`src/rtl/sa_feeder.sv`:
```
// sa_feeder: transmit-side wavefront generator for the float16 systolic array.
// Buffers one A/B matrix pair (N k-slices) and replays it as the diagonally
// skewed DVO/DO wavefront, followed by DRAIN all-zero idle cycles.
// Optional build macro: SA_FEEDER_DBUF_EN adds a second A/B bank so that the
// next job can load while the current one is emitted.
//
// Handshake: a slice transfers on a rising edge where S_VALID && S_READY; the
// source holds S_DI stable while S_VALID is high and not yet accepted, and
// S_DI is ignored on any edge without a transfer.
module sa_feeder #(
  parameter int DIMENSION = 4,
  parameter int DRAIN     = 8
) (
  input  logic                               CLK,
  input  logic                               RST,
  input  logic                               S_VALID,
  output logic                               S_READY,
  input  logic [1:0][DIMENSION-1:0][15:0]    S_DI,
  output logic [DIMENSION-1:0]               DVO,
  output logic [1:0][DIMENSION-1:0][15:0]    DO,
  output logic                               BUSY,
  output logic                               DONE,
  output logic [1:0]                         o_dbg_state
);

  localparam int N     = DIMENSION;
  localparam int STEPS = 2 * N - 1;
  localparam int TW    = (STEPS > 1) ? $clog2(STEPS) : 1;
  localparam int KW    = (N > 1) ? $clog2(N) : 1;
  localparam int DW    = (DRAIN > 1) ? $clog2(DRAIN) : 1;
`ifdef SA_FEEDER_DBUF_EN
  localparam int NB    = 2;
`else
  localparam int NB    = 1;
`endif

  localparam logic [TW-1:0] T_LAST = TW'(STEPS - 1);
  localparam logic [KW-1:0] K_LAST = KW'(N - 1);
  localparam logic [DW-1:0] D_LAST = (DRAIN > 0) ? DW'(DRAIN - 1) : '0;

  typedef enum logic [1:0] {
    ST_LOAD  = 2'd0,
    ST_EMIT  = 2'd1,
    ST_DRAIN = 2'd2
  } state_t;

  state_t                     r_state;
  state_t                     w_state_nxt;
  logic [TW-1:0]              r_t;
  logic [TW-1:0]              w_t_nxt;
  logic [KW-1:0]              r_slice;
  logic [DW-1:0]              r_drain;
  logic [NB-1:0]              r_full;
  logic [NB-1:0]              w_full_nxt;
  logic                       r_wr_bank;
  logic                       r_rd_bank;
  logic                       w_wr_bank_nxt;
  logic                       w_rd_bank_nxt;
  logic [15:0]                r_a [NB][N][N];  // r_a[bank][i][k] = A[i][k]
  logic [15:0]                r_b [NB][N][N];  // r_b[bank][k][j] = B[k][j]
  logic [N-1:0]               r_dvo;
  logic [1:0][N-1:0][15:0]    r_do;
  logic                       r_done;
  logic [N-1:0]               w_dvo_nxt;
  logic [1:0][N-1:0][15:0]    w_do_nxt;
  logic                       w_done_nxt;
  logic [KW-1:0]              w_k;
  logic                       w_s_ready;
  logic                       w_wr_en;
  logic                       w_fill;
  logic                       w_job_end;
  logic                       w_start;

`ifdef SA_FEEDER_DBUF_EN
  assign w_s_ready     = !r_full[r_wr_bank];
  assign w_wr_bank_nxt = r_wr_bank ^ w_fill;
  assign w_rd_bank_nxt = r_rd_bank ^ w_job_end;
`else
  assign w_s_ready     = (r_state == ST_LOAD);
  assign w_wr_bank_nxt = 1'b0;
  assign w_rd_bank_nxt = 1'b0;
`endif

  assign w_wr_en   = S_VALID && w_s_ready;
  assign w_fill    = w_wr_en && (r_slice == K_LAST);
  // A job ends on its last emit step when there is no drain, else on its last drain cycle.
  assign w_job_end = ((r_state == ST_EMIT) && (r_t == T_LAST) && (DRAIN == 0)) ||
                     ((r_state == ST_DRAIN) && (r_drain == D_LAST));
  // A new wavefront may start only from idle or exactly at the end of the previous job.
  assign w_start   = w_full_nxt[w_rd_bank_nxt] && ((r_state == ST_LOAD) || w_job_end);

  // Bank occupancy after this edge: the emitted bank frees at job end, the write bank fills on its last slice.
  always_comb begin
    w_full_nxt = r_full;
    if (w_job_end) w_full_nxt[r_rd_bank] = 1'b0;
    if (w_fill)    w_full_nxt[r_wr_bank] = 1'b1;
  end

  // State register and step/drain counters.
  always_ff @(posedge CLK) begin
    if (RST) begin
      r_state <= ST_LOAD;
      r_t     <= '0;
      r_drain <= '0;
    end else begin
      r_state <= w_state_nxt;
      r_t     <= w_t_nxt;
      r_drain <= ((r_state == ST_DRAIN) && (w_state_nxt == ST_DRAIN)) ? r_drain + 1'b1 : '0;
    end
  end

  // Next-state logic: LOAD -> EMIT (2N-1 steps) -> DRAIN (DRAIN cycles) -> LOAD or next EMIT.
  always_comb begin
    w_state_nxt = r_state;
    w_t_nxt     = r_t;
    case (r_state)
      ST_LOAD: begin
        if (w_start) begin
          w_state_nxt = ST_EMIT;
          w_t_nxt     = '0;
        end
      end
      ST_EMIT: begin
        if (r_t == T_LAST) begin
          w_t_nxt = '0;
          if (DRAIN > 0)    w_state_nxt = ST_DRAIN;
          else if (w_start) w_state_nxt = ST_EMIT;
          else              w_state_nxt = ST_LOAD;
        end else begin
          w_t_nxt = r_t + 1'b1;
        end
      end
      ST_DRAIN: begin
        if (r_drain == D_LAST) begin
          w_t_nxt     = '0;
          w_state_nxt = w_start ? ST_EMIT : ST_LOAD;
        end
      end
      default: begin
        w_state_nxt = ST_LOAD;
        w_t_nxt     = '0;
      end
    endcase
  end

  // Output logic: skewed operands for the step shown next cycle, bypassing a slice written on this edge.
  always_comb begin
    w_dvo_nxt  = '0;
    w_do_nxt   = '0;
    w_k        = '0;
    w_done_nxt = (w_state_nxt == ST_EMIT) && (w_t_nxt == T_LAST);
    if (w_state_nxt == ST_EMIT) begin
      for (int i = 0; i < N; i++) begin
        if ((int'(w_t_nxt) >= i) && (int'(w_t_nxt) <= i + N - 1)) begin
          w_k          = KW'(N - 1 - (int'(w_t_nxt) - i));
          w_dvo_nxt[i] = 1'b1;
          if (w_wr_en && (r_wr_bank == w_rd_bank_nxt) && (r_slice == w_k)) begin
            w_do_nxt[0][i] = S_DI[0][i];
            w_do_nxt[1][i] = S_DI[1][i];
          end else begin
            w_do_nxt[0][i] = r_a[w_rd_bank_nxt][i][w_k];
            w_do_nxt[1][i] = r_b[w_rd_bank_nxt][w_k][i];
          end
        end
      end
    end
  end

  // Slice counter, bank flags and bank pointers.
  always_ff @(posedge CLK) begin
    if (RST) begin
      r_slice   <= '0;
      r_full    <= '0;
      r_wr_bank <= 1'b0;
      r_rd_bank <= 1'b0;
    end else begin
      if (w_wr_en) r_slice <= (r_slice == K_LAST) ? '0 : r_slice + 1'b1;
      r_full    <= w_full_nxt;
      r_wr_bank <= w_wr_bank_nxt;
      r_rd_bank <= w_rd_bank_nxt;
    end
  end

  // Operand storage: slice k lands in column k of A and row k of B of the write bank.
  always_ff @(posedge CLK) begin
    if (!RST && w_wr_en) begin
      for (int i = 0; i < N; i++) begin
        r_a[r_wr_bank][i][r_slice] <= S_DI[0][i];
        r_b[r_wr_bank][r_slice][i] <= S_DI[1][i];
      end
    end
  end

  // Registered wavefront outputs.
  always_ff @(posedge CLK) begin
    if (RST) begin
      r_dvo  <= '0;
      r_do   <= '0;
      r_done <= 1'b0;
    end else begin
      r_dvo  <= w_dvo_nxt;
      r_do   <= w_do_nxt;
      r_done <= w_done_nxt;
    end
  end

  assign S_READY     = w_s_ready;
  assign DVO         = r_dvo;
  assign DO          = r_do;
  assign DONE        = r_done;
  assign BUSY        = (r_state != ST_LOAD);
  assign o_dbg_state = r_state;

endmodule

```
`config.mk`:
```
export PLATFORM = asap7
export DESIGN_NAME = sa_feeder
export DESIGN_NICKNAME = d
export VERILOG_FILES = /design/src/rtl/sa_feeder.sv
export SDC_FILE = /design/constraint.sdc
export NUM_CORES = 1
export LEC_CHECK = 0
export BUFFER_PORTS_ARGS = -buffer_cell BUFx4_ASAP7_75t_R
export CORE_AREA = 1.5 1.5 38.6 38.8
export CORNER = WC
export DETAILED_ROUTE_END_ITERATION = 10
export DIE_AREA = 0 0 40.1 40.3
export MAX_ROUTING_LAYER = M5
export SLEW_MARGIN = 10
export SYNTH_ARGS = -nofsm -noshare
export SYNTH_HDL_FRONTEND = slang
export SYNTH_SLANG_ARGS = --single-unit
```
`constraint.sdc`:
```
# times in ps, capacitances in fF
create_clock -name CLK -period 640 [get_ports CLK]
set_input_delay 0 -clock CLK [delete_from_list [all_inputs] [get_ports CLK]]
set_output_delay 0 -clock CLK [all_outputs]
set_load 2 [all_outputs]
```
`asap7_excerpts/config.mk`:
```
# Some lines of asap7/config.mk
# The design's config.mk overrides what is set with ?=.
export DONT_USE_CELLS          = *x1p*_ASAP7* *xp*_ASAP7*
export DONT_USE_CELLS          += SDF* ICG*
export IO_PLACER_H             ?= M4
export IO_PLACER_V             ?= M5
export MIN_ROUTING_LAYER       ?= M2
export MIN_CLK_ROUTING_LAYER   ?= M4
export MAX_ROUTING_LAYER       ?= M7
```
`asap7_excerpts/tech.lef`:
```
# Some lines of asap7/lef/asap7_tech_1x_201209.lef
LAYER M2
  TYPE ROUTING ;
  DIRECTION HORIZONTAL ;
  WIDTH 0.018 ;
  PITCH 0.045 0.036 ;
END M2
LAYER M3
  TYPE ROUTING ;
  DIRECTION VERTICAL ;
  PITCH 0.036 ;
  WIDTH 0.018 ;
END M3
LAYER M4
  TYPE ROUTING ;
  DIRECTION HORIZONTAL ;
  PITCH 0.048 ;
  WIDTH 0.024 ;
END M4
LAYER M5
  TYPE ROUTING ;
  DIRECTION VERTICAL ;
  PITCH 0.048 ;
  WIDTH 0.024 ;
END M5
LAYER M6
  TYPE ROUTING ;
  DIRECTION HORIZONTAL ;
  PITCH 0.064 ;
  WIDTH 0.032 ;
END M6
LAYER M7
  TYPE ROUTING ;
  DIRECTION VERTICAL ;
  PITCH 0.064 ;
  WIDTH 0.032 ;
  TYPE ROUTING ;
  DIRECTION VERTICAL ;
END M7
# Some lines of asap7/lef/asap7sc7p5t_28_R_1x_220121a.lef
SITE asap7sc7p5t
  CLASS CORE ;
  SIZE 0.054 BY 0.270 ;
END asap7sc7p5t
```
`asap7_excerpts/setRC.tcl`:
```
# Some lines of asap7/setRC.tcl
# Resistance in kohm and capacitance in fF, per um of wire. Final timing uses extracted values instead.
set_layer_rc -layer M2 -resistance 4.62311E-02 -capacitance 1.84542E-01
set_layer_rc -layer M3 -resistance 3.63251E-02 -capacitance 1.53955E-01
set_layer_rc -layer M4 -resistance 2.03083E-02 -capacitance 1.89434E-01
set_layer_rc -layer M5 -resistance 1.93005E-02 -capacitance 1.71593E-01
set_layer_rc -layer M6 -resistance 1.18619E-02 -capacitance 1.76146E-01
set_layer_rc -layer M7 -resistance 1.25311E-02 -capacitance 1.47030E-01
set_wire_rc -signal -resistance 3.23151E-02 -capacitance 1.73323E-01
set_wire_rc -clock -resistance 5.13971E-02 -capacitance 1.44549E-01
```
`asap7_excerpts/cells.lib`:
```
/* An excerpt, not the whole library; the values are those that the flow read. Cells: for some kinds
   of gate, the type with the most total area after synthesis of run 1. It also covers part of the
   worst setup path after synthesis of run 1. Delay tables are given for some arcs of that path, cut
   to the rows and columns near its slews and loads. Where several tables fit an arc's edges, the
   slowest sets its delay; tables that set no delay on this path are left out. Further tables are
   examples, with their first few index points only. Units and nominal conditions, the same in each
   file, are given once. Everything else is left out. */
/* asap7/lib/NLDM/asap7sc7p5t_AO_RVT_SS_nldm_211120.lib.gz */
library (asap7sc7p5t_AO_RVT_SS_nldm_211120) {
  delay_model : table_lookup;
  capacitive_load_unit (1,ff);
  leakage_power_unit : "1pW";
  time_unit : "1ps";
  voltage_unit : "1V";
  nom_temperature : 100;
  nom_voltage : 0.63;
  operating_conditions (PVT_0P63V_100C) {
    process : 1;
    temperature : 100;
    voltage : 0.63;
  }
  lu_table_template (delay_template_7x7_x1) {
    variable_1 : input_net_transition;
    variable_2 : total_output_net_capacitance;
  }
  cell (AO21x1_ASAP7_75t_R) {
    area : 0.08748;
    leakage_power () {
      value : 1595.57;
    }
    pin (Y) {
      direction : output;
      function : "(A1 * A2) + (B)";
      max_capacitance : 46.08;
    }
    pin (A1) {
      direction : input;
      capacitance : 0.514506;
      rise_capacitance : 0.514506;
      fall_capacitance : 0.50706;
    }
    pin (A2) {
      direction : input;
      capacitance : 0.528252;
      rise_capacitance : 0.528014;
      fall_capacitance : 0.528252;
    }
    pin (B) {
      direction : input;
      capacitance : 0.529141;
      rise_capacitance : 0.525341;
      fall_capacitance : 0.529141;
    }
  }
  cell (AO32x1_ASAP7_75t_R) {
    area : 0.11664;
    pin (Y) {
      direction : output;
      function : "(A1 * A2 * A3) + (B1 * B2)";
      max_capacitance : 46.08;
      timing () {
        related_pin : "A2";
        timing_sense : positive_unate;
        timing_type : combinational;
        when : "(A1 * A3 * B1 * !B2)";
        cell_fall (delay_template_7x7_x1) {
          index_1 ("20, 40");
          index_2 ("0.72, 1.44, 2.88");
          values ( \
            "45.7238, 50.9727, 59.6455", \
            "50.6026, 55.8392, 64.5135" \
          );
        }
      }
    }
    pin (A1) {
      direction : input;
      capacitance : 0.466978;
      rise_capacitance : 0.464106;
      fall_capacitance : 0.466978;
    }
    pin (A2) {
      direction : input;
      capacitance : 0.382854;
      rise_capacitance : 0.382854;
      fall_capacitance : 0.380172;
    }
    pin (A3) {
      direction : input;
      capacitance : 0.431154;
      rise_capacitance : 0.431154;
      fall_capacitance : 0.427334;
    }
    pin (B1) {
      direction : input;
      capacitance : 0.415392;
      rise_capacitance : 0.415392;
      fall_capacitance : 0.415157;
    }
    pin (B2) {
      direction : input;
      capacitance : 0.373094;
      rise_capacitance : 0.373094;
      fall_capacitance : 0.368904;
    }
  }
}
/* asap7/lib/NLDM/asap7sc7p5t_OA_RVT_SS_nldm_211120.lib.gz */
library (asap7sc7p5t_OA_RVT_SS_nldm_211120) {
  lu_table_template (delay_template_7x7_x1) {
    variable_1 : input_net_transition;
    variable_2 : total_output_net_capacitance;
  }
  cell (OA211x2_ASAP7_75t_R) {
    area : 0.11664;
    pin (Y) {
      direction : output;
      function : "(A1 * B * C) + (A2 * B * C)";
      max_capacitance : 92.16;
      timing () {
        related_pin : "C";
        timing_sense : positive_unate;
        timing_type : combinational;
        when : "(A1 * !A2 * B)";
        cell_rise (delay_template_7x7_x1) {
          index_1 ("5, 10, 20");
          index_2 ("1.44, 2.88");
          values ( \
            "39.4241, 45.93", \
            "40.7108, 47.2193", \
            "42.9382, 49.4566" \
          );
        }
      }
    }
    pin (A1) {
      direction : input;
      capacitance : 0.452518;
      rise_capacitance : 0.450054;
      fall_capacitance : 0.452518;
    }
    pin (A2) {
      direction : input;
      capacitance : 0.481403;
      rise_capacitance : 0.481403;
      fall_capacitance : 0.480953;
    }
    pin (B) {
      direction : input;
      capacitance : 0.364942;
      rise_capacitance : 0.364942;
      fall_capacitance : 0.359935;
    }
    pin (C) {
      direction : input;
      capacitance : 0.375156;
      rise_capacitance : 0.375156;
      fall_capacitance : 0.368269;
    }
  }
}
/* asap7/lib/NLDM/asap7sc7p5t_SEQ_RVT_SS_nldm_220123.lib */
library (asap7sc7p5t_SEQ_RVT_SS_nldm_220123) {
  lu_table_template (delay_template_7x7) {
    variable_1 : input_net_transition;
    variable_2 : total_output_net_capacitance;
  }
  power_lut_template (passive_power_template_7x1) {
    variable_1 : input_transition_time;
  }
  cell (DFFHQNx1_ASAP7_75t_R) {
    area : 0.2916;
    leakage_power () {
      value : 3148.24;
    }
    pin (QN) {
      direction : output;
      function : "IQN";
      max_capacitance : 46.08;
      timing () {
        related_pin : "CLK";
        timing_sense : non_unate;
        timing_type : rising_edge;
        cell_rise (delay_template_7x7) {
          index_1 ("5, 10");
          index_2 ("2.88, 5.76");
          values ( \
            "89.0468, 110.158", \
            "90.8545, 111.962" \
          );
        }
      }
    }
    pin (CLK) {
      direction : input;
      capacitance : 0.446638;
      rise_capacitance : 0.446567;
      fall_capacitance : 0.446638;
      internal_power () {
        when : "(!D * !QN)";
        fall_power (passive_power_template_7x1) {
          index_1 ("5, 10");
          values ( \
            "0.451302, 0.449199" \
          );
        }
      }
    }
    pin (D) {
      direction : input;
      capacitance : 0.524726;
      rise_capacitance : 0.524726;
      fall_capacitance : 0.518657;
    }
    ff (IQN,IQNN) {
      clocked_on : "CLK";
      next_state : "!D";
    }
  }
}
/* asap7/lib/NLDM/asap7sc7p5t_SIMPLE_RVT_SS_nldm_211120.lib.gz */
library (asap7sc7p5t_SIMPLE_RVT_SS_nldm_211120) {
  lu_table_template (delay_template_7x7_x1) {
    variable_1 : input_net_transition;
    variable_2 : total_output_net_capacitance;
  }
  cell (NOR2x1_ASAP7_75t_R) {
    area : 0.08748;
    leakage_power () {
      value : 1352.53;
    }
    pin (Y) {
      direction : output;
      function : "(!A * !B)";
      max_capacitance : 46.08;
    }
    pin (A) {
      direction : input;
      capacitance : 0.940205;
      rise_capacitance : 0.913092;
      fall_capacitance : 0.940205;
    }
    pin (B) {
      direction : input;
      capacitance : 0.955654;
      rise_capacitance : 0.955654;
      fall_capacitance : 0.953931;
    }
  }
  cell (XNOR2x1_ASAP7_75t_R) {
    area : 0.17496;
    pin (Y) {
      direction : output;
      function : "(A * B) + (!A * !B)";
      max_capacitance : 46.08;
      timing () {
        related_pin : "B";
        timing_sense : negative_unate;
        timing_type : combinational;
        when : "!A";
        cell_rise (delay_template_7x7_x1) {
          index_1 ("20, 40, 80");
          index_2 ("1.44, 2.88");
          values ( \
            "23.3377, 32.6307", \
            "28.1263, 37.6479", \
            "34.8393, 46.4189" \
          );
        }
      }
    }
    pin (A) {
      direction : input;
      capacitance : 1.3931;
      rise_capacitance : 1.38115;
      fall_capacitance : 1.3931;
    }
    pin (B) {
      direction : input;
      capacitance : 1.40192;
      rise_capacitance : 1.39616;
      fall_capacitance : 1.40192;
    }
  }
}
```
### The excerpt's cells in the synthesized netlist of run 1

Instances and area
* DFFHQNx1: number 656, area of all instances 191.290 sq um
* NOR2x1: number 615, area of all instances 53.800 sq um
* AO21x1: number 516, area of all instances 45.140 sq um
* OA211x2: number 289, area of all instances 33.709 sq um
* XNOR2x1: number 3, area of all instances 0.525 sq um
* AO32x1: number 1, area of all instances 0.117 sq um
* types not in the excerpt (25): number 1117, area of all instances 85.614 sq um
* total: number 3197, area of all instances 410.194 sq um

### Cell delays on the worst setup path before layout of run 1

OpenSTA, ideal clock, no wires.

* path type: register -> register
* launch clock arrival: 0.0 ps

Arc by arc
* DFFHQNx1: timing arc CLK -> QN, transitions rise -> rise, input transition 0.0 ps, fanout 6, load 5.02 fF, cell delay 102.9 ps, arrival at the output 102.9 ps
* NOR2x1: timing arc A -> Y, transitions rise -> fall, input transition 87.3 ps, fanout 3, load 1.97 fF, cell delay 44.2 ps, arrival at the output 147.1 ps
* AO21x2: timing arc A2 -> Y, transitions fall -> fall, input transition 44.5 ps, fanout 4, load 2.44 fF, cell delay 50.9 ps, arrival at the output 198.0 ps
* AO32x1: timing arc A2 -> Y, transitions fall -> fall, input transition 23.0 ps, fanout 1, load 1.12 fF, cell delay 49.4 ps, arrival at the output 247.3 ps
* BUFx6f: timing arc A -> Y, transitions fall -> fall, input transition 23.3 ps, fanout 6, load 8.13 fF, cell delay 35.7 ps, arrival at the output 283.0 ps
* XNOR2x1: timing arc B -> Y, transitions fall -> rise, input transition 21.0 ps, fanout 4, load 2.45 fF, cell delay 30.1 ps, arrival at the output 313.1 ps
* AND4x2: timing arc B -> Y, transitions rise -> rise, input transition 51.9 ps, fanout 5, load 4.46 fF, cell delay 75.1 ps, arrival at the output 388.2 ps
* BUFx6f: timing arc A -> Y, transitions rise -> rise, input transition 47.9 ps, fanout 10, load 5.49 fF, cell delay 37.9 ps, arrival at the output 426.1 ps
* OR3x1: timing arc A -> Y, transitions rise -> rise, input transition 20.3 ps, fanout 1, load 0.38 fF, cell delay 22.2 ps, arrival at the output 448.3 ps
* OA211x2: timing arc C -> Y, transitions rise -> rise, input transition 11.1 ps, fanout 1, load 1.12 fF, cell delay 39.5 ps, arrival at the output 487.8 ps
* BUFx6f: timing arc A -> Y, transitions rise -> rise, input transition 20.4 ps, fanout 1, load 0.52 fF, cell delay 23.1 ps, arrival at the output 511.0 ps

* arrival: 511.0 ps
* data required time: 613.2 ps
* setup slack: 102.2 ps

==> impl_metrics.json, run 1 <==
{
  "track_usage_pct": 8.620,
  "syn-cell-area_um2": 410.2,
  "syn-num-nets": 3328,
  "cts_tree": "built",
  "swShare_pct": 26.20,
  "path_buf_inv": 3,
  "drive_gt1_share_pct": 35.60,
  "grt_pass1_wl_um": 13980,
  "combPwrFrac_pct": 26.3,
  "syn_area_per_cell_um2": 0.1283,
  "diodes": 0,
  "slowest_delay_ps": 117,
  "die_width_um": 40.10,
  "switching_power_uw": 851.5,
  "power_density_nw_per_um2": 6485,
  "clock_power_share_pct": 25.0,
  "clock_latency_ps": 142,
  "maxCapViolCount": 0,
  "synth_seq_cells": 656,
  "grt_overflow": 0,
  "yosysWarnings": 1,
  "io_buffer_count": 267,
  "critPathKind": "register to register",
  "min_period_ps": 615.3,
  "clock_sinks": 656,
  "synthDistinctLibCells": 31,
  "seq_area_frac_synth_pct": 46.63,
  "ir_worst_vdd_mv": 2.699,
  "routed_wl_um": 9037,
  "rows": 137,
  "start_util_pct": 29.94,
  "crit_required_ps": 765,
  "path_cells": "INVx2 -> OR3x1 -> AO32x2 -> BUFx6f -> BUFx5 -> OA211x2 -> OR3x1 -> OA211x2",
  "p_int_uw": 2392,
  "cts-buffers-inserted": 41,
  "max_freq_mhz": 1625,
  "drv_slew": 0,
  "core_region_area_um2": 1370,
  "drc": 0,
  "fillers": 6234,
  "crit_slowest_cell": "DFFHQNx1",
  "cts_max_path_buffers": 3,
  "cp_max_fo": 29,
  "htreeDepth": 2,
  "arrival_ps": 740,
  "finalSetupViolations": 0,
  "hp-class": "input pin to register",
  "instances_no_fill": 4393,
  "num_vias": 27990,
  "area_delta_synth_final_pct": 22.17,
  "firstDrtPassIters": 4,
  "hpwl_um": 5750,
  "cts_setup_buffers": 0,
  "seq_power_share_pct": 48.7,
  "p_leak_uw": 6.219,
  "tightest_slew_ps": 210.5,
  "grt_max_degree": 60,
  "finalHoldViolations": 0,
  "max_slew_margin_pct": 34.21,
  "io_pins": 268,
  "worst_setup_path_start_kind": "register",
  "cts_root_buf": "BUFx8",
  "period_share_pct": 96.14,
  "dieHeight_um": 40.30,
  "grt_pass1_vias": 26430,
  "synth_cells": 3197,
  "outcome": "finished, final reports clean",
  "rsz0062_at_grt": "no",
  "place_congestion": 0.5609,
  "finalSetupTns_ps": 0,
  "crit_family": "compound AO/OA/AOI/OAI gates",
  "fin_nets": 4149,
  "crit_path_end_kind": "register",
  "placed_cells": 3643,
  "cts.reportedPaths.clkPinSlew_ps": 24,
  "final_common_cell": "BUFx2",
  "drtAntennaViolNets": 0,
  "vias_per_cell": 6.371,
  "dieArea_um2": 1616,
  "routedWlPerCell_um": 2.057,
  "drt-initial-drc-count": 642,
  "layout_common_cells": "BUFx2, DFFHQNx1, NOR2x1, AO21x1, INVx1",
  "clock_skew_ps": 13.59
}
## Yosys cell counts
cell,n,area [um^2]
AND2x2,6,0.5249
AND3x1,6,0.5249
AND4x1,5,0.5103
AND4x2,1,0.1166
AO211x2,1,0.2333
AO21x1,516,45.14
AO21x2,1,0.1021
AO32x1,1,0.1166
AOI21x1,99,11.55
BUFx12f,9,2.362
BUFx2,178,12.98
BUFx3,36,3.149
BUFx4f,6,0.6998
BUFx6f,43,6.269
DFFHQNx1,656,191.3
INVx1,399,17.45
INVx2,3,0.1750
INVx3,1,0.07290
NAND2x1,265,23.18
NAND3x1,1,0.1604
NOR2x1,615,53.80
NOR3x1,1,0.1604
OA211x2,289,33.71
OA21x2,3,0.3062
OA31x2,1,0.2187
OAI22x1,1,0.1458
OR2x2,6,0.5249
OR3x1,39,3.412
OR4x1,3,0.3062
XNOR2x1,3,0.5249
XNOR2x2,3,0.4811
## area by class of cell
cell class                      count  area [um^2]  area share [%]
Multi-Input combinational cell   1866        175.8           35.07
Timing Repair Buffer             1050        87.22           17.40
Clock buffer                       67        17.50           3.491
Sequential cell                   656        191.3           38.17
Clock inverter                      8        1.662          0.3317
Tap cell                          343        10.00           1.996
Inverter                          403        17.70           3.532
## registers in the layout (all words and copies together) (netlist names)
register,flops
r_full,1
r_a,256
r_t,3
r_b,256
DONE,1
DO,128
DVO,4
r_slice,2
o_dbg_state,2
r_drain,3
## power groups by stage
| stage | Clock (uW) | Combinational (uW) | Sequential, uW |
|---|---|---|---|
| 3_3_place_gp | 0 | 738 | 1620 |
| 3_5_place_dp | 0 | 743 | 1610 |
| 4_1_cts | 828 | 853 | 1580 |
| 6_report | 814 | 854 | 1580 |
| 2_1_floorplan | 0 | 674 | 1600 |
| 5_1_grt | 857 | 905 | 1600 |
## repair_timing
item | in CTS | in global routing
endpoints found under the setup margin | 0 | 0
hold endpoints to repair | 558 | 0
gates resized for setup | 0 | 0
hold buffers | 675 | 0
## stage by stage
| stage | cell area (um^2) | setup slack (ps) | hold WS, ps | util [%] | power, uW |
|---|---|---|---|---|---|
| floorplan | 410.2 | 102.2 | 12.73 | - | 2273 |
| detailed placement | 432.8 | 40.36 | 37.30 | 31.58 | 2356 |
| global placement | 432.8 | 42.87 | 37.90 | 31.58 | 2354 |
| CTS | 501.1 | 28.56 | 0.05546 | 36.57 | 3265 |
| finish | 501.1 | 24.70 | 14.05 | 36.57 | 3250 |
| global route | 501.1 | 2.838 | 1.008 | 36.57 | 3361 |
## path summary, 6_finish.rpt
| kind | startpoint | end | slack [ps] | depth (start not counted) |
|---|---|---|---|---|
| hold reg to reg | r_drain[2]$_SDFF_PP0_ | r_drain[2]$_SDFF_PP0_ | 104 | 2 |
| setup reg to reg | o_dbg_state[0]$_SDFF_PP0_ | DO[67]$_SDFF_PP0_ | 25 | 8 |
| setup / recovery | o_dbg_state[0]$_SDFF_PP0_ | DO[67]$_SDFF_PP0_ | 25 | 8 |
| hold / removal | S_DI[127] | r_b[0][15]$_DFFE_PP_ | 14 | 6 |
## logic make-up after synthesis
group                     synth area share, %
xor gates and xnor gates               0.2453
DFF                                     46.63
AOI/OAI and AO/OA                       22.31
and+or+nand+nor                         20.29
buffers and inverters                   10.52
## per-layer routing
metal | wire [um] | GRT usage [%] | up-vias | part of all wire, %
M1 | - | - | 11860 | -
M2 | 3934 | 15.70 | 15000 | 44
M3 | 4327 | 13.72 | 923 | 48
M4 | 520 | 1.418 | 212 | 5.8
M5 | 255 | 1.280 | 0 | 2.8
M6 | 0 | - | 0 | 0
M7 | 0 | - | - | 0
## tightest hold or removal path, stage by stage
cell	delay, ps
BUFx2	19
BUFx2	23
BUFx2	23
BUFx4	30
BUFx2	30
AO21x1	27
(Power assumes the default switching activity.)
==> run 2, diff against run 1 <==
--- a/config.mk
+++ b/config.mk
@@ -6,10 +6,10 @@
 export NUM_CORES = 1
 export LEC_CHECK = 0
 export BUFFER_PORTS_ARGS = -buffer_cell BUFx4_ASAP7_75t_R
-export CORE_AREA = 1.5 1.5 38.6 38.8
+export CORE_AREA = 1 1 35.4 35.6
 export CORNER = WC
 export DETAILED_ROUTE_END_ITERATION = 10
-export DIE_AREA = 0 0 40.1 40.3
+export DIE_AREA = 0 0 36.4 36.6
 export MAX_ROUTING_LAYER = M5
 export SLEW_MARGIN = 10
 export SYNTH_ARGS = -nofsm -noshare
==> impl_metrics.json, run 2 (same netlist as run 1, synthesis figures left out) <==
{
  "io_pins": 268,
  "fillers": 5787,
  "cts_root_buf": "BUFx8",
  "grt_pass1_vias": 26370,
  "min_period_ps": 603.2,
  "cts-buffers-inserted": 40,
  "drv_slew": 0,
  "setup_slack_ps": 36.81,
  "path_cells": "BUFx2 -> OR3x1 -> AO32x2 -> BUFx6f -> BUFx6f -> BUFx3 -> NAND2x1 -> OA211x2 -> NOR2x1 -> AOI21x1",
  "final-seq-area_um2": 191.3,
  "cts_max_path_buffers": 3,
  "cts.reportedPaths.clkPinSlew_ps": 24,
  "ir_worst_vdd_mv": 2.528,
  "critPathKind": "register to register",
  "design_area_um2": 496.3,
  "drt-initial-drc-count": 564,
  "seq_power_share_pct": 49.5,
  "placed_cell_area_um2": 431.4,
  "hpwl_um": 5291,
  "max_slew_margin_pct": 33.55,
  "power_density_nw_per_um2": 6441,
  "cts_tree": "built",
  "diodes": 0,
  "slowest_delay_ps": 104,
  "core_region_area_um2": 1178,
  "max_freq_mhz": 1658,
  "grt_overflow": 0,
  "cp_max_fo": 40,
  "crit_family": "buffers and inverters",
  "crit_required_ps": 748,
  "place_congestion": 0.5736,
  "tightest_slew_ps": 212.7,
  "io_buffer_count": 267,
  "clock_skew_ps": 12.94,
  "placed_cells": 3601,
  "outcome": "finished, final reports clean",
  "p_leak_uw": 6.153,
  "drc": 0,
  "dieHeight_um": 36.60,
  "area_delta_synth_final_pct": 20.99,
  "rows": 127,
  "m2Wirelength_um": 3810,
  "fin_nets": 4105,
  "period_share_pct": 94.25,
  "dp_worst_setup_slack_ps": 46.99,
  "grt_pass1_wl_um": 13490,
  "grt_max_degree": 73,
  "arrival_ps": 711,
  "track_usage_pct": 10.09,
  "drtAntennaViolNets": 0,
  "num_vias": 27820,
  "clock_latency_ps": 139,
  "firstDrtPassIters": 4,
  "cts_setup_buffers": 0,
  "hp-class": "input pin to register",
  "drive_gt1_share_pct": 34.85,
  "swShare_pct": 26.18,
  "crit_path_end_kind": "register",
  "die_width_um": 36.40,
  "clock_sinks": 656,
  "m4WireLength_um": 591,
  "instances_no_fill": 4321,
  "vias_per_cell": 6.438,
  "clock_power_share_pct": 23.9,
  "finalSetupTns_ps": 0,
  "finalHoldViolations": 0,
  "crit_path_frequent_cell": "BUFx6f",
  "multi_input_area_um2": 175.8,
  "path_buf_inv": 4,
  "routed_wl_um": 8660,
  "htreeDepth": 2,
  "switching_power_uw": 836.9,
  "crit_slowest_cell": "DFFHQNx1",
  "routedWlPerCell_um": 2.004,
  "maxCapViolCount": 0,
  "p_int_uw": 2354,
  "final_common_cell": "BUFx2",
  "combPwrFrac_pct": 26.5,
  "rsz0062_at_grt": "no",
  "finalSetupViolations": 0,
  "wl_m3_um": 4052,
  "dieArea_um2": 1332,
  "layout_common_cells": "BUFx2, DFFHQNx1, NOR2x1, AO21x1, INVx1",
  "worst_setup_path_start_kind": "register",
  "start_util_pct": 34.83
}
-- run 2: changes by cell type in the layout (fill, tap and decap cells not counted) --
cell	before	now
BUFx2	719	678
INVx8	2	0
BUFx4f	7	9
BUFx24	5	2
CKINVDCx10	1	0
BUFx10	8	9
INVx3	2	5
BUFx5	12	14
BUFx6f	26	37
BUFx3	32	13
-- run 2: metrics by stage --
stage	hold WS [ps]	power (uW)	util (%)
2_1_floorplan	12.73	2273	-
3_3_place_gp	38.06	2352	36.63
3_5_place_dp	37.98	2355	36.63
4_1_cts	1.587	3210	42.14
5_1_grt	3.516	3305	42.14
6_report	13.01	3197	42.14
-- run 2: path summary, 6_finish.rpt --
kind,from,to,slack (ps),depth (start not counted)
hold / removal,S_DI[28],r_a[0][156]$_DFFE_PP_,13,6
setup reg to reg,o_dbg_state[0]$_SDFF_PP0_,DO[86]$_SDFF_PP0_,37,10
setup / recovery,o_dbg_state[0]$_SDFF_PP0_,DO[86]$_SDFF_PP0_,37,10
hold reg to reg,r_drain[2]$_SDFF_PP0_,r_drain[2]$_SDFF_PP0_,103,2
-- run 2: layout make-up --
cell class | count | share of cell area, %
Tap cell | 318 | 1.868
Multi-Input combinational cell | 1866 | 35.42
Clock inverter | 8 | 0.2497
Timing Repair Buffer | 1007 | 17.07
Sequential cell | 656 | 38.54
Inverter | 403 | 3.566
Clock buffer | 63 | 3.290
-- run 2: per-layer routing --
layer  track usage, %  vias to the layer above  part of all wire, %
M6                  -                        0                    0
M5              1.481                        0                  2.4
M4              1.803                      197                  6.8
M2              18.98                    14920                   44
M1                  -                    11760                    -
M3              15.50                      940                   47
M7                  -                        -                    0
-- run 2: power groups by stage --
| stage | clock network (uW) | logic (uW) | registers (uW) |
|---|---|---|---|
| final | 766 | 848 | 1580 |
| after global routing | 807 | 899 | 1600 |
| after CTS | 779 | 847 | 1580 |
| after detailed placement | 0 | 741 | 1610 |
| after global placement | 0 | 737 | 1620 |
| after floorplan | 0 | 674 | 1600 |
-- run 2: worst reg2reg max path, stage by stage, from the launching register on --
cell,delay (ps)
DFFHQNx1,104
BUFx2,59
OR3x1,48
AO32x2,76
BUFx6f,46
BUFx6f,60
BUFx3,76
NAND2x1,25
OA211x2,43
NOR2x1,19
AOI21x1,18
-- run 2: timing repair --
item,4_1_cts,5_1_grt
gates resized for setup,0,0
endpoints found under the hold margin,556,0
hold buffers,649,0
==> run 3, diff against run 2 <==
--- a/config.mk
+++ b/config.mk
@@ -11,6 +11,8 @@
 export DETAILED_ROUTE_END_ITERATION = 10
 export DIE_AREA = 0 0 36.4 36.6
 export MAX_ROUTING_LAYER = M5
+export PLACE_DENSITY_LB_ADDON = 0.08
+export REMOVE_ABC_BUFFERS = 1
 export SLEW_MARGIN = 10
 export SYNTH_ARGS = -nofsm -noshare
 export SYNTH_HDL_FRONTEND = slang
==> impl_metrics.json, run 3 (same netlist as run 1, synthesis figures left out) <==
{
  "ir_worst_vdd_mv": 2.260,
  "vias_per_cell": 6.514,
  "io_pins": 268,
  "cts-buffers-inserted": 41,
  "track_usage_pct": 10.63,
  "area_delta_synth_final_pct": 20.95,
  "final_common_cell": "BUFx2",
  "cts_resized": 0,
  "hpwl_um": 5489,
  "place_congestion": 0.5656,
  "critPathKind": "register to register",
  "worst_setup_path_start_kind": "register",
  "hp-class": "input pin to register",
  "path_buf_inv": 2,
  "seq_power_share_pct": 49.3,
  "drt-initial-drc-count": 580,
  "cts_max_path_buffers": 3,
  "p_total_uw": 3217,
  "period_share_pct": 95.27,
  "grt_pass1_vias": 27210,
  "htreeDepth": 2,
  "design_area_um2": 496.1,
  "combPwrFrac_pct": 26.4,
  "holdPathStages": 6,
  "grt_overflow": 0,
  "fillers": 5832,
  "m4WireLength_um": 525,
  "crit_slowest_cell": "DFFHQNx1",
  "postLayoutCoreUtil_pct": 42.13,
  "cts_tree": "built",
  "cts_root_buf": "BUFx8",
  "drtAntennaViolNets": 0,
  "slowest_delay_ps": 99,
  "drive_gt1_share_pct": 34.91,
  "crit_required_ps": 749,
  "wl_m3_um": 4303,
  "dieHeight_um": 36.60,
  "power_density_nw_per_um2": 6484,
  "drv_slew": 0,
  "finalSetupViolations": 0,
  "crit_path_end_kind": "register",
  "grt_max_degree": 75,
  "rows": 127,
  "maxCapViolCount": 0,
  "num_vias": 28170,
  "io_buffer_count": 267,
  "path_cells": "NOR3x1 -> OR3x1 -> AO32x2 -> BUFx6f -> BUFx6f -> NAND2x1 -> OA211x2 -> NOR2x1 -> AOI21x1",
  "max_freq_mhz": 1640,
  "outcome": "finished, final reports clean",
  "die_width_um": 36.40,
  "min_period_ps": 609.7,
  "clock_sinks": 656,
  "clock_latency_ps": 142,
  "swShare_pct": 25.97,
  "core_region_area_um2": 1178,
  "path_depth": 9,
  "drc": 0,
  "finalSetupTns_ps": 0,
  "diodes": 0,
  "max_slew_margin_pct": 34.91,
  "routed_wl_um": 9083,
  "cp_max_fo": 68,
  "routedWlPerCell_um": 2.100,
  "hold_ws_ps": 13.24,
  "switching_power_uw": 835.5,
  "p_int_uw": 2375,
  "grt_pass1_wl_um": 14150,
  "arrival_ps": 719,
  "dieArea_um2": 1332,
  "clock_skew_ps": 15.06,
  "layout_common_cells": "BUFx2, DFFHQNx1, NOR2x1, AO21x1, INVx1",
  "cts.reportedPaths.clkPinSlew_ps": 23,
  "cts_setup_buffers": 0,
  "placed_cell_area_um2": 430.3,
  "r2r_cells": 9,
  "clock_power_share_pct": 24.3,
  "p_leak_uw": 6.135,
  "firstDrtPassIters": 4,
  "m2Wirelength_um": 4011,
  "tightest_slew_ps": 208.3,
  "fin_nets": 4109,
  "start_util_pct": 34.83,
  "rsz0062_at_grt": "no",
  "crit_path_frequent_cell": "BUFx6f",
  "finalHoldViolations": 0,
  "crit_family": "simple AND/OR/NAND/NOR gates"
}
## run 3: cell count changes in the layout (fill, tap and decap cells not counted), sizes merged
cell	delta
BUF	+8
CKINVDC	-2
INV	-2
## run 3: worst paths after layout
path         slack (ps)                  start                    end
max                  30  r_drain[0]$_SDFF_PP0_      DO[87]$_SDFF_PP0_
min                  13               S_DI[81]   r_b[0][97]$_DFFE_PP_
max reg2reg          30  r_drain[0]$_SDFF_PP0_      DO[87]$_SDFF_PP0_
min reg2reg         103  r_drain[2]$_SDFF_PP0_  r_drain[2]$_SDFF_PP0_
## run 3: power groups by stage
stage	Sequential [uW]	Clock, uW	Combinational [uW]
finish	1580	782	851
global route	1600	827	904
CTS	1590	799	851
detailed placement	1620	0	743
global placement	1610	0	736
floorplan	1600	0	768
## run 3: worst reg2reg max path: cells and delay by family (launching register included)
family,cells,stage delay (ps)
buffers and inverters,2,113
DFF,1,99
and+or+nand+nor,4,216
AOI/OAI and AO/OA,3,148
## run 3: per-stage QoR
| stage | cells | setup WS, ps |
|---|---|---|
| after floorplan | 2925 | -3025 |
| after global placement | 3593 | 60.22 |
| after detailed placement | 3593 | 54.36 |
| after CTS | 4325 | 36.35 |
| after global routing | 4325 | 2.225 |
| final | 4325 | 30.30 |
## run 3: metal layers
metal | global-route usage (%) | up-vias | part of all wire (%)
M3 | 16.58 | 927 | 47
M4 | 1.723 | 206 | 5.8
M1 | - | 11770 | -
M7 | - | - | 0
M5 | 1.567 | 0 | 2.7
M2 | 19.83 | 15270 | 44
M6 | - | 0 | 0
## run 3: timing repair
item,4_1_cts,5_1_grt
endpoints found under the setup margin,0,0
hold endpoints to repair,565,0
hold buffers,660,0
## run 3: final cells by class
class                   instances  area, um^2  share of cell area (%)
repair buffers               1010       84.39                   17.01
well taps                     318       9.273                   1.869
inverters                     403       17.70                   3.568
flip-flops and latches        656       191.3                   38.56
clock buffers                  68       17.34                   3.494
clock inverters                 4      0.3645                 0.07347
multi-input cells            1866       175.8                   35.43
